## config.mk

```make
export PLATFORM = asap7
export DESIGN_NAME = matrix_col_readout
export DESIGN_NICKNAME = d
export VERILOG_FILES = /design/src/rtl/matrix_col_readout.sv
export SDC_FILE = /design/constraint.sdc
export NUM_CORES = 1
export LEC_CHECK = 0
export BUFFER_PORTS_ARGS = -buffer_cell BUFx2_ASAP7_75t_R
export CAP_MARGIN = 25
export CORE_AREA = 1 1 48 48.2
export CORNER = TC
export CTS_BUF_LIST = BUFx4_ASAP7_75t_R BUFx8_ASAP7_75t_R BUFx16f_ASAP7_75t_R
export DETAILED_ROUTE_END_ITERATION = 10
export DIE_AREA = 0 0 49 49.2
export GPL_TIMING_DRIVEN = 0
export SLEW_MARGIN = 20
export SYNTH_ARGS = -nofsm -noshare
export SYNTH_HDL_FRONTEND = slang
export SYNTH_SLANG_ARGS = --single-unit
```

## constraint.sdc

```tcl
# times in ps, capacitances in fF
create_clock -name clk -period 450 [get_ports clk]
set_input_delay 45 -clock clk [delete_from_list [all_inputs] [get_ports clk]]
set_output_delay 45 -clock clk [all_outputs]
set_load 2 [all_outputs]
```

## src/rtl/matrix_col_readout.sv

```systemverilog
// matrix_col_readout: freezes the pixel matrix on any enabled token, drains columns lowest-index first
// and streams {col, pixel word} to the serialiser over valid/ready.
module matrix_col_readout #(
  parameter int N_COL      = 56,
  parameter int DATA_W     = 21,
  parameter int COL_W      = 6,
  parameter int FRZ_SETTLE = 2,
  parameter int READ_PULSE = 2,
  parameter int TOK_SETTLE = 2
) (
  input  logic                     clk,
  input  logic                     rst_n,
  input  logic                     en,
  input  logic [N_COL-1:0]         col_en,
  input  logic [N_COL-1:0]         ntok,
  input  logic [N_COL*DATA_W-1:0]  data,
  output logic [N_COL-1:0]         freeze,
  output logic [N_COL-1:0]         read,
  output logic [COL_W+DATA_W-1:0]  out_data,
  output logic                     out_valid,
  input  logic                     out_ready,
  output logic                     busy,
  output logic [15:0]              hit_cnt
);
  typedef enum logic [2:0] {IDLE, FRZ, SCAN, RD, SETL, PUSH, UNFRZ} state_t;
  state_t state, state_n;
  logic [7:0] cnt;
  logic [COL_W-1:0] col, low;
  logic [DATA_W-1:0] word;
  logic [N_COL-1:0] tok;
  logic any_tok;
  assign tok = ~ntok & col_en;
  assign any_tok = |tok;
  always_comb begin
    low = '0;
    for (int i = N_COL - 1; i >= 0; i--)
      if (tok[i]) low = COL_W'(i);
  end
  always_comb begin
    state_n = state;
    case (state)
      IDLE:  state_n = (en && any_tok) ? FRZ : IDLE;
      FRZ:   state_n = (cnt == 8'(FRZ_SETTLE - 1)) ? SCAN : FRZ;
      SCAN:  state_n = (en && any_tok) ? RD : UNFRZ;
      RD:    state_n = (cnt == 8'(READ_PULSE - 1)) ? SETL : RD;
      SETL:  state_n = (cnt == 8'(TOK_SETTLE - 1)) ? PUSH : SETL;
      PUSH:  state_n = out_ready ? SCAN : PUSH;
      UNFRZ: state_n = IDLE;
      default: state_n = IDLE;
    endcase
  end
  always_ff @(posedge clk or negedge rst_n) begin
    if (!rst_n) begin
      state     <= IDLE;
      cnt       <= '0;
      col       <= '0;
      word      <= '0;
      out_data  <= '0;
      out_valid <= 1'b0;
      hit_cnt   <= '0;
    end else begin
      state <= state_n;
      cnt   <= (state_n != state) ? 8'd0 : cnt + 8'd1;
      if (state == IDLE && state_n == FRZ) hit_cnt <= '0;
      if (state == SCAN && state_n == RD) col <= low;
      if (state == RD && state_n == SETL) word <= data[col*DATA_W +: DATA_W];
      if (state == SETL && state_n == PUSH) begin
        out_data  <= {col, word};
        out_valid <= 1'b1;
      end
      if (state == PUSH && out_ready) begin
        out_valid <= 1'b0;
        hit_cnt   <= (&hit_cnt) ? hit_cnt : hit_cnt + 16'd1;
      end
    end
  end
  // Strobes decode straight from state so an async reset drops them at once.
  assign freeze = {N_COL{state != IDLE && state != UNFRZ}};
  assign read   = (state == RD) ? (N_COL'(1) << col) : '0;
  assign busy   = state != IDLE;
endmodule

```

==> results of run 1 <==
## placed cells by master, fill, tap and decap left out, types with 22 or more instances in the layout
master and n:
BUFx2 1597, OR4x1 23, AND3x1 79, BUFx3 97
AND4x1 22, BUFx12f 29, NOR2x1 36, AO21x1 623
OA21x2 229, TIEHIx1 82, OR2x2 36, BUFx4f 32
DFFASRHQNx1 82, OA211x2 76, INVx1 172, OAI21x1 25
OR3x1 29, AO221x1 112, NAND2x1 100, AND2x2 317
BUFx6f 46, AO22x1 142
## sequential cells by signal (all words and copies together) (netlist names)
signal,cells
cnt,8
col,6
hit_cnt,16
out_data,27
out_valid,1
state,3
word,21
## kinds of logic after synthesis
kind of cell    synth area share [%]
xor+xnor                      0.1893
compound gates                 51.99
flops                          12.23
buf+inv                        11.63
other cells                  0.01721
simple gates                   23.94
## report_power, final
part | switching (mW) | internal [mW] | leakage, nW
Clock | 0.101 | 0.157 | 5.61
Sequential | 0.0624 | 0.317 | 13.2
Combinational | 3.11 | 2.47 | 335
Total | 3.27 | 2.95 | 354
## synthesized netlist by cell type
cell,count,area share (%)
OA211x2,76,3.5
AND3x1,90,3.1
DFFASRHQNx1,82,12
OA33x2,11,0.63
AND5x1,1,0.046
OR2x2,37,1.3
INVx1,179,3.1
NOR3x1,1,0.063
OR4x1,24,0.96
AND2x2,328,11
BUFx2,295,8.5
OAI22x1,1,0.057
OR5x1,9,0.41
XOR2x2,2,0.13
AO21x1,631,22
OR3x2,1,0.040
AND4x1,22,0.88
AO32x1,7,0.32
AO33x2,1,0.057
OR3x1,30,1.0
NOR2x1,37,1.3
AOI21x1,7,0.32
XNOR2x2,1,0.063
TIEHIx1,1,0.017
OA21x2,229,9.2
AOI22x1,4,0.23
BUFx6f,1,0.057
OAI21x1,25,1.1
AOI221x1,3,0.24
NOR2x2,1,0.057
NAND2x1,100,3.4
OR2x6,1,0.069
BUFx3,1,0.034
AO22x1,147,7.6
AO222x2,5,0.34
AO221x1,116,6.7
## layout make-up
| type | instances | area, um2 |
|---|---|---|
| Fill cell | 9561 | 1806 |
| Multi-Input combinational cell | 1949 | 195.4 |
| Timing Repair Buffer | 1515 | 113.3 |
| Sequential cell | 82 | 31.08 |
| Buffer | 291 | 30.66 |
| Tap cell | 436 | 12.71 |
| Inverter | 179 | 8.034 |
| Tie cell | 82 | 3.587 |
| Clock buffer | 11 | 3.237 |
| Clock inverter | 4 | 0.6269 |
## final timing paths
kind	from	endpoint	slack (ps)
max	hit_cnt[2]	hit_cnt[0]	-31
min	rst_n	hit_cnt[9]	16
max reg2reg	hit_cnt[2]	hit_cnt[0]	-31
min reg2reg	hit_cnt[10]	hit_cnt[10]	60
max in group asynchronous	rst_n	out_data[9]	350
min in group clk	en	col[5]	29
## routing by layer
layer / global-route usage, % / up-vias / wire, um
M7: 0 / - / 4
M6: 0.3170 / 8 / 89
M5: 4.910 / 44 / 1837
M4: 9.388 / 1056 / 4599
M3: 26.50 / 4247 / 12890
M2: 27.79 / 19700 / 10300
M1: - / 12210 / -
## metrics by stage
step,hold slack [ps],power [mW]
floorplan,23.84,3.539
global placement,59.42,5.559
detailed placement,57.55,5.580
CTS,16.24,6.071
global route,17.55,6.412
finish,16.40,6.215
## repair_timing
item	in CTS	in global routing
endpoints found under the hold margin	18	0
hold buffers	1	0
endpoints found under the setup margin	94	87
pin swaps	20	41
gates resized for setup	269	150
setup buffers	28	27
cloned	2	5
==> key figures, run 1 <==
Clock tree
  • Root Buffer: BUFx16f
  • CTS Buf Count: 9
  • CTS tree: built
  • Max Buffers Root-to-Sink: 2
  • Maximum level of the CTS H-tree: 3
  • Clock latency of the later-clocked register in the worst-skew pair: 54 ps
  • Sink Count: 82
  • Clock transition at the registers of the reported paths: 14 ps

Routing
  • DRT Pass-1 Iters: 5
  • Count of routing violations after the opening detailed-route iteration: 938
  • Routed WL per cell: 6.534 um
  • Total number of vias: 37,260
  • Total detailed-routing wirelength: 29.72 mm
  • Remaining antenna violation count: 0
  • DRC Markers: 0
  • Average vias per placed instance: 8.191

Floorplan
  • Effective utilization at floorplan: 11.53%
  • Floorplan die width: 49 um
  • Die Height: 49.20 um
  • Number of I/O pins: 1,449
  • Standard cell core area: 2205 um2
  • Site row count: 174
  • Overall die area: 2411 um2

Worst setup path
  • Largest fanout on the critical path: 6
  • Category of the worst setup path capture point: register
  • Worst path slowest cell: DFFASRHQNx1
  • Sum of buffers and inverters on the critical path: 3
  • Required @ worst endpoint: 487 ps
  • Delay of the slowest cell on the worst path: 62 ps
  • Crit-path cells: OR3x1, OR2x6, OR3x1, OR2x2, OR3x2, OR3x1, OR2x2, OR3x1, OR2x2, OA21x2, NOR2x2, BUFx6f, BUFx12f, BUFx6f, AO21x1
  • Critical path data arrival time: 518 ps
  • Kind of start point of the critical path: register
  • Number of cells on the critical path: 15
  • Category of cells accounting for the largest share of critical-path delay: simple AND/OR/NAND/NOR gates
  • R2R depth: 15
  • Most frequent CP cell: OR3x1
  • Kind of critical path: reg -> reg

Run status
  • Outcome: finished, violations left
  • Violated checks: setup timing

Final layout
  • Area growth from synthesis to layout: 56.83%
  • Design Area, Final: 398.6 um2
  • Count of placed standard cells in the final layout, fillers left out: 4,549
  • Share of final-layout standard cells stronger than drive strength 1: 62.19%
  • Total number of nets in the final design: 5,401
  • Antenna diode instance count: 0
  • Final core utilization: 18.08%

Place
  • Placed standard-cell area: 377.1 um2
  • Placed cell count: 4,477
  • Sum of net half-perimeters after detailed placement: 25.50 mm
  • Port Buffers: 1,448
  • Dpl ws: -133.8 ps
  • RePlAce Congestion: 0.6794

Timing
  • Headroom to the max-slew limit: 53.91%
  • Layout Skew: 8.071 ps
  • Final Hold Vio Count: 0
  • TNS Setup: -339.6 ps
  • Setup Viol. Count Final: 17
  • Achievable clock frequency: 2.080 GHz
  • Clock period minus worst slack: 480.7 ps
  • Slew @ Worst Pin: 147.5 ps
  • Unrepaired setup endpoints after global routing: true
  • Final Max Slew Viols: 0
  • Minimum setup slack in the final design: -30.70 ps
  • Period Utilization, post-route: 106.8%

Flow run
  • MaxCap Viol Count: 0

Synth
  • Synth Register Bits: 82
  • Synth Warn #: 1
  • Cell variety after synth: 36
  • Number of instances in the synthesized netlist: 2,507
  • Average cell area after synthesis: 0.1014 um2
  • Summed instance area of the synthesized netlist: 254.2 um2
  • Share of synthesized area occupied by flip-flops and latches: 12.23%

Global route
  • First-pass GRT wire length: 35.07 mm
  • Number of global-route vias before repair: 32,610
  • Overall fraction of global-route tracks in use: 13.96%
  • Pin count of the biggest net entering global routing: 33
  • Grt total ovfl: 0

Power and ir drop
  • LEAKAGE: 353.9 nW
  • Worst IR Drop VDD: 0.003510 V
  • Power Density: 15,590 nW/um2

Worst hold path
  • Kind of path behind the tightest hold check: in -> async
No activity file was read; power rests on OpenSTA's default activity.
==> run 2, diff against run 1 <==
CTS_BUF_LIST = unset   (was BUFx4_ASAP7_75t_R BUFx8_ASAP7_75t_R BUFx16f_ASAP7_75t_R)
==> key figures, run 2 (synthesis gave the netlist of run 1 again) <==
Run status
  • Outcome: finished, violations left
  • Violated checks: setup timing

Floorplan
  • Floorplan die width: 49 um
  • Effective utilization at floorplan: 11.53%
  • Number of I/O pins: 1,449
  • Overall die area: 2411 um2
  • Site row count: 174
  • Die Height: 49.20 um
  • Standard cell core area: 2205 um2

Place
  • RePlAce Congestion: 0.6794
  • Placed standard-cell area: 377.1 um2
  • Dpl ws: -133.8 ps
  • Sum of net half-perimeters after detailed placement: 25.50 mm
  • Port Buffers: 1,448
  • Placed cell count: 4,477

Timing
  • Achievable clock frequency: 2.077 GHz
  • Unrepaired setup endpoints after global routing: true
  • Final Max Slew Viols: 0
  • Final Hold Vio Count: 0
  • Setup Viol. Count Final: 16
  • Headroom to the max-slew limit: 55.71%
  • Slew @ Worst Pin: 141.7 ps
  • Layout Skew: 8.168 ps
  • Minimum setup slack in the final design: -31.53 ps
  • Worst hold slack after final layout: 12.32 ps
  • Period Utilization, post-route: 107.0%
  • Clock period minus worst slack: 481.5 ps
  • TNS Setup: -350.2 ps

Global route
  • Pin count of the biggest net entering global routing: 33
  • First-pass GRT wire length: 35.06 mm
  • Number of global-route vias before repair: 32,640
  • Overall fraction of global-route tracks in use: 13.95%
  • Grt total ovfl: 0

Final layout
  • Count of placed standard cells in the final layout, fillers left out: 4,555
  • Total number of nets in the final design: 5,407
  • Design Area, Final: 401.6 um2
  • Final core utilization: 18.21%
  • Leading cell type in the layout, fill and taps excluded: BUFx2
  • Register containing the most flip-flops in the final layout: out_data
  • Area of the multi-input gates: 195.6 um2
  • Antenna diode instance count: 0
  • Most frequent cells in the layout: 1,603 x BUFx2, 625 x AO21x1, 314 x AND2x2
  • Sequential standard cell area: 31.08 um2
  • Max FFs per register: 27
  • Filler cells: 9,522
  • Largest regs: out_data (27), word (21), hit_cnt (16)
  • Area growth from synthesis to layout: 57.98%
  • Share of final-layout standard cells stronger than drive strength 1: 62.18%

Clock tree
  • CTS Buf Count: 9
  • Clock transition at the registers of the reported paths: 14 ps
  • Maximum level of the CTS H-tree: 3
  • Root Buffer: BUFx16f
  • CTS tree: built
  • Sink Count: 82
  • Clock latency of the later-clocked register in the worst-skew pair: 58 ps
  • Max Buffers Root-to-Sink: 2

Worst setup path
  • Largest fanout on the critical path: 6
  • Worst path slowest cell: DFFASRHQNx1
  • Delay of the slowest cell on the worst path: 63 ps
  • Worst setup endpoint: hit_cnt[0]
  • R2R depth: 15
  • Kind of critical path: reg -> reg
  • Kind of start point of the critical path: register
  • Required @ worst endpoint: 492 ps
  • Most frequent CP cell: OR3x1
  • Category of cells accounting for the largest share of critical-path delay: simple AND/OR/NAND/NOR gates
  • Category of the worst setup path capture point: register
  • RR Endpoint: hit_cnt[0]
  • Reg-to-reg startpoint: hit_cnt[2]
  • Number of cells on the critical path: 15
  • Sum of buffers and inverters on the critical path: 3
  • Critical path origin: hit_cnt[2]
  • Slack of the worst reg-to-reg path: -32 ps
  • Critical path data arrival time: 524 ps
  • Crit-path cells: OR3x1, OR2x6, OR3x1, OR2x2, OR3x2, OR3x1, OR2x2, OR3x1, OR2x2, OA21x2, NOR2x2, BUFx6f, BUFx12f, BUFx6f, AO21x1

Routing
  • Routed WL per cell: 6.541 um
  • Count of routing violations after the opening detailed-route iteration: 893
  • Remaining antenna violation count: 0
  • Average vias per placed instance: 8.187
  • DRT Pass-1 Iters: 5
  • DRC Markers: 0
  • Total number of vias: 37,290
  • Total detailed-routing wirelength: 29.79 mm

Power and ir drop
  • Power Density: 15,800 nW/um2
  • Worst IR Drop VDD: 0.003509 V
  • Power after layout: 6.344 mW
  • LEAKAGE: 358.3 nW

Flow run
  • MaxCap Viol Count: 0

Worst hold path
  • Kind of path behind the tightest hold check: in -> async
-- run 2: power breakdown --
group	switching (mW)	internal, mW	total (mW)
registers	0.0624	0.316	0.379
logic	3.12	2.53	5.65
clock network	0.101	0.213	0.314
-- run 2: worst min-delay path by stage --
stage                 from          end  cells past startpoint
2_1_floorplan        rst_n       cnt[0]                      0
3_3_place_gp   hit_cnt[10]  hit_cnt[10]                      1
3_5_place_dp         rst_n   hit_cnt[9]                      1
4_1_cts              rst_n   hit_cnt[9]                      2
5_1_grt              rst_n   hit_cnt[9]                      2
6_report             rst_n   hit_cnt[9]                      2
-- run 2: cell type report --
type,count,share of cell area (%)
clock buffer,11,1.038
tap,436,3.166
inverter,179,2.008
sequential,82,7.741
tie,82,0.8932
multi-input combinational,1949,48.70
timing repair buffer,1519,28.39
clock inverter,4,0.1561
buffer,293,7.904
-- run 2: what timing repair did --
item                                    in CTS  in global routing
setup buffers                               29                 28
resized for setup                          276                159
endpoints found under the hold margin       19                  0
cloned                                       2                  7
endpoints found under the setup margin      94                 87
hold buffers                                 1                  0
pin swaps                                   20                 49
-- run 2: worst reg2reg max path, stage by stage, from the launching register on --
cell,delay (ps)
DFFASRHQNx1,63
OR3x1,38
OR2x6,29
OR3x1,33
OR2x2,27
OR3x2,35
OR3x1,37
OR2x2,29
OR3x1,32
OR2x2,27
OA21x2,29
NOR2x2,14
BUFx6f,22
BUFx12f,19
BUFx6f,16
AO21x1,18
-- run 2: layer usage --
layer	routed length, um	track usage [%]
M5	1812	4.868
M4	4617	9.404
M7	4	0
M2	10320	27.79
M6	118	0.3170
M3	12920	26.51
==> run 3, diff against run 2 <==
clock period = 417 ps   (was 450 ps; I/O delays follow)
==> key figures, run 3 (synthesis gave the netlist of run 1 again) <==
Run status
  • Outcome: finished, violations left
  • Violated checks: setup timing

Final layout
  • Share of final-layout standard cells stronger than drive strength 1: 63.55%
  • Total number of nets in the final design: 5,479
  • Final core utilization: 19.11%
  • Leading cell type in the layout, fill and taps excluded: BUFx2
  • Most frequent cells in the layout: 1,561 x BUFx2, 617 x AO21x1, 292 x AND2x2
  • Largest regs: out_data (27), word (21), hit_cnt (16)
  • Register containing the most flip-flops in the final layout: out_data
  • Filler cells: 9,570
  • Design Area, Final: 421.3 um2
  • Area growth from synthesis to layout: 65.74%
  • Antenna diode instance count: 0
  • Max FFs per register: 27

Clock tree
  • Clock latency of the later-clocked register in the worst-skew pair: 52 ps
  • Root Buffer: BUFx16f
  • CTS tree: built
  • Clock transition at the registers of the reported paths: 15 ps
  • Max Buffers Root-to-Sink: 2
  • Maximum level of the CTS H-tree: 3
  • Sink Count: 82
  • CTS Buf Count: 9

Global route
  • First-pass GRT wire length: 35.46 mm
  • M2 track demand over resource: 28.25%
  • Grt M4 use: 9.477%
  • Number of global-route vias before repair: 32,770
  • Busiest grt layer: M2
  • M3 Resource Use GR: 26.63%
  • Grt total ovfl: 0
  • Pin count of the biggest net entering global routing: 39
  • Overall fraction of global-route tracks in use: 14.10%

Timing
  • Layout Skew: 6.201 ps
  • Headroom to the max-slew limit: 64.36%
  • Unrepaired setup endpoints after global routing: true
  • Period Utilization, post-route: 114.3%
  • Final Max Slew Viols: 0
  • Setup Viol. Count Final: 49
  • Minimum setup slack in the final design: -59.74 ps
  • Final Hold Vio Count: 0
  • Clock period minus worst slack: 476.7 ps
  • Achievable clock frequency: 2.098 GHz
  • Slew @ Worst Pin: 114.0 ps
  • Worst hold slack after final layout: 10.22 ps

Routing
  • Count of routing violations after the opening detailed-route iteration: 848
  • Wire length on M3: 13.17 mm
  • Average vias per placed instance: 8.172
  • Post-route M2 wirelength: 10.60 mm
  • Total detailed-routing wirelength: 30.56 mm
  • Routed WL per cell: 6.602 um
  • DRT Pass-1 Iters: 5
  • Remaining antenna violation count: 0
  • Total number of vias: 37,820
  • DRC Markers: 0
  • DR WL M4: 4.790 mm

Worst setup path
  • Largest fanout on the critical path: 5
  • Category of the worst setup path capture point: register
  • Critical path data arrival time: 509 ps
  • Required @ worst endpoint: 450 ps
  • Kind of critical path: reg -> reg
  • Slack of the worst reg-to-reg path: -60 ps
  • Kind of start point of the critical path: register

Power and ir drop
  • Power Density: 17,360 nW/um2
  • LEAKAGE: 395.4 nW
  • Worst IR Drop VDD: 0.004107 V

Place
  • Port Buffers: 1,448
  • Dpl ws: -161.3 ps
  • Placed standard-cell area: 377.1 um2
  • RePlAce Congestion: 0.6641
  • Sum of net half-perimeters after detailed placement: 25.65 mm

Worst hold path
  • Kind of path behind the tightest hold check: in -> async

Floorplan
  • Overall die area: 2411 um2
  • Number of I/O pins: 1,449
  • Site row count: 174
  • Die Height: 49.20 um
  • Floorplan die width: 49 um
  • Standard cell core area: 2205 um2
  • Effective utilization at floorplan: 11.53%

Flow run
  • MaxCap Viol Count: 0
## run 3: cell type report
| class | count | area, um2 | area share, % |
|---|---|---|---|
| Timing Repair Buffer | 1591 | 126.5 | 30.02 |
| Inverter | 179 | 8.194 | 1.945 |
| Multi-Input combinational cell | 1951 | 198.0 | 47.00 |
| Sequential cell | 82 | 31.08 | 7.378 |
| Clock inverter | 7 | 1.298 | 0.3080 |
| Tap cell | 436 | 12.71 | 3.018 |
| Tie cell | 82 | 3.587 | 0.8514 |
| Buffer | 291 | 37.05 | 8.794 |
| Clock buffer | 9 | 2.887 | 0.6852 |
## run 3: path summary, 6_finish.rpt
path / from / endpoint / cells past startpoint
setup reg to reg: hit_cnt[1] / hit_cnt[8] / 14
hold reg to reg: hit_cnt[10] / hit_cnt[10] / 1
max in group asynchronous: rst_n / word[3] / 3
setup / recovery: hit_cnt[1] / hit_cnt[8] / 14
hold / removal: rst_n / hit_cnt[4] / 2
min in group clk: out_ready / state[2] / 3
## run 3: where the power goes
part | switching, mW | internal [mW]
Clock | 0.120 | 0.159
Combinational | 3.51 | 3.12
Sequential | 0.0655 | 0.341
## run 3: stage by stage
step,instances,power [mW],setup TNS [ps]
floorplan,2588,3.819,-1211
global placement,4472,5.973,-9503
detailed placement,4477,5.990,-9265
CTS,4564,6.954,-1017
global route,4628,7.523,-2148
finish,4628,7.312,-1199
## run 3: layer usage
| metal | share of wire [%] | up-vias |
|---|---|---|
| M2 | 35 | 20110 |
| M6 | 0.065 | 10 |
| M4 | 16 | 1038 |
| M7 | 0.0098 | - |
| M5 | 6.4 | 24 |
| M3 | 43 | 4273 |
| M1 | - | 12370 |
## run 3: critical path, cell delays in order (launching register included)
cell and delay, ps:
DFFASRHQNx1 62, OR3x1 38, OR2x6 28, OR3x1 31
OR2x2 27, OR3x2 36, OR3x1 36, OR2x2 29
OR3x1 33, OR2x2 27, OA21x2 29, NOR2x2 19
BUFx6f 23, AO21x1 16, OA21x2 21
## run 3: timing repair
action,4_1_cts,5_1_grt
endpoints found under the hold margin,13,0
hold buffers,1,0
cloned,12,18
pin swaps,47,98
setup buffers,59,55
gates resized for setup,513,210
endpoints found under the setup margin,96,110
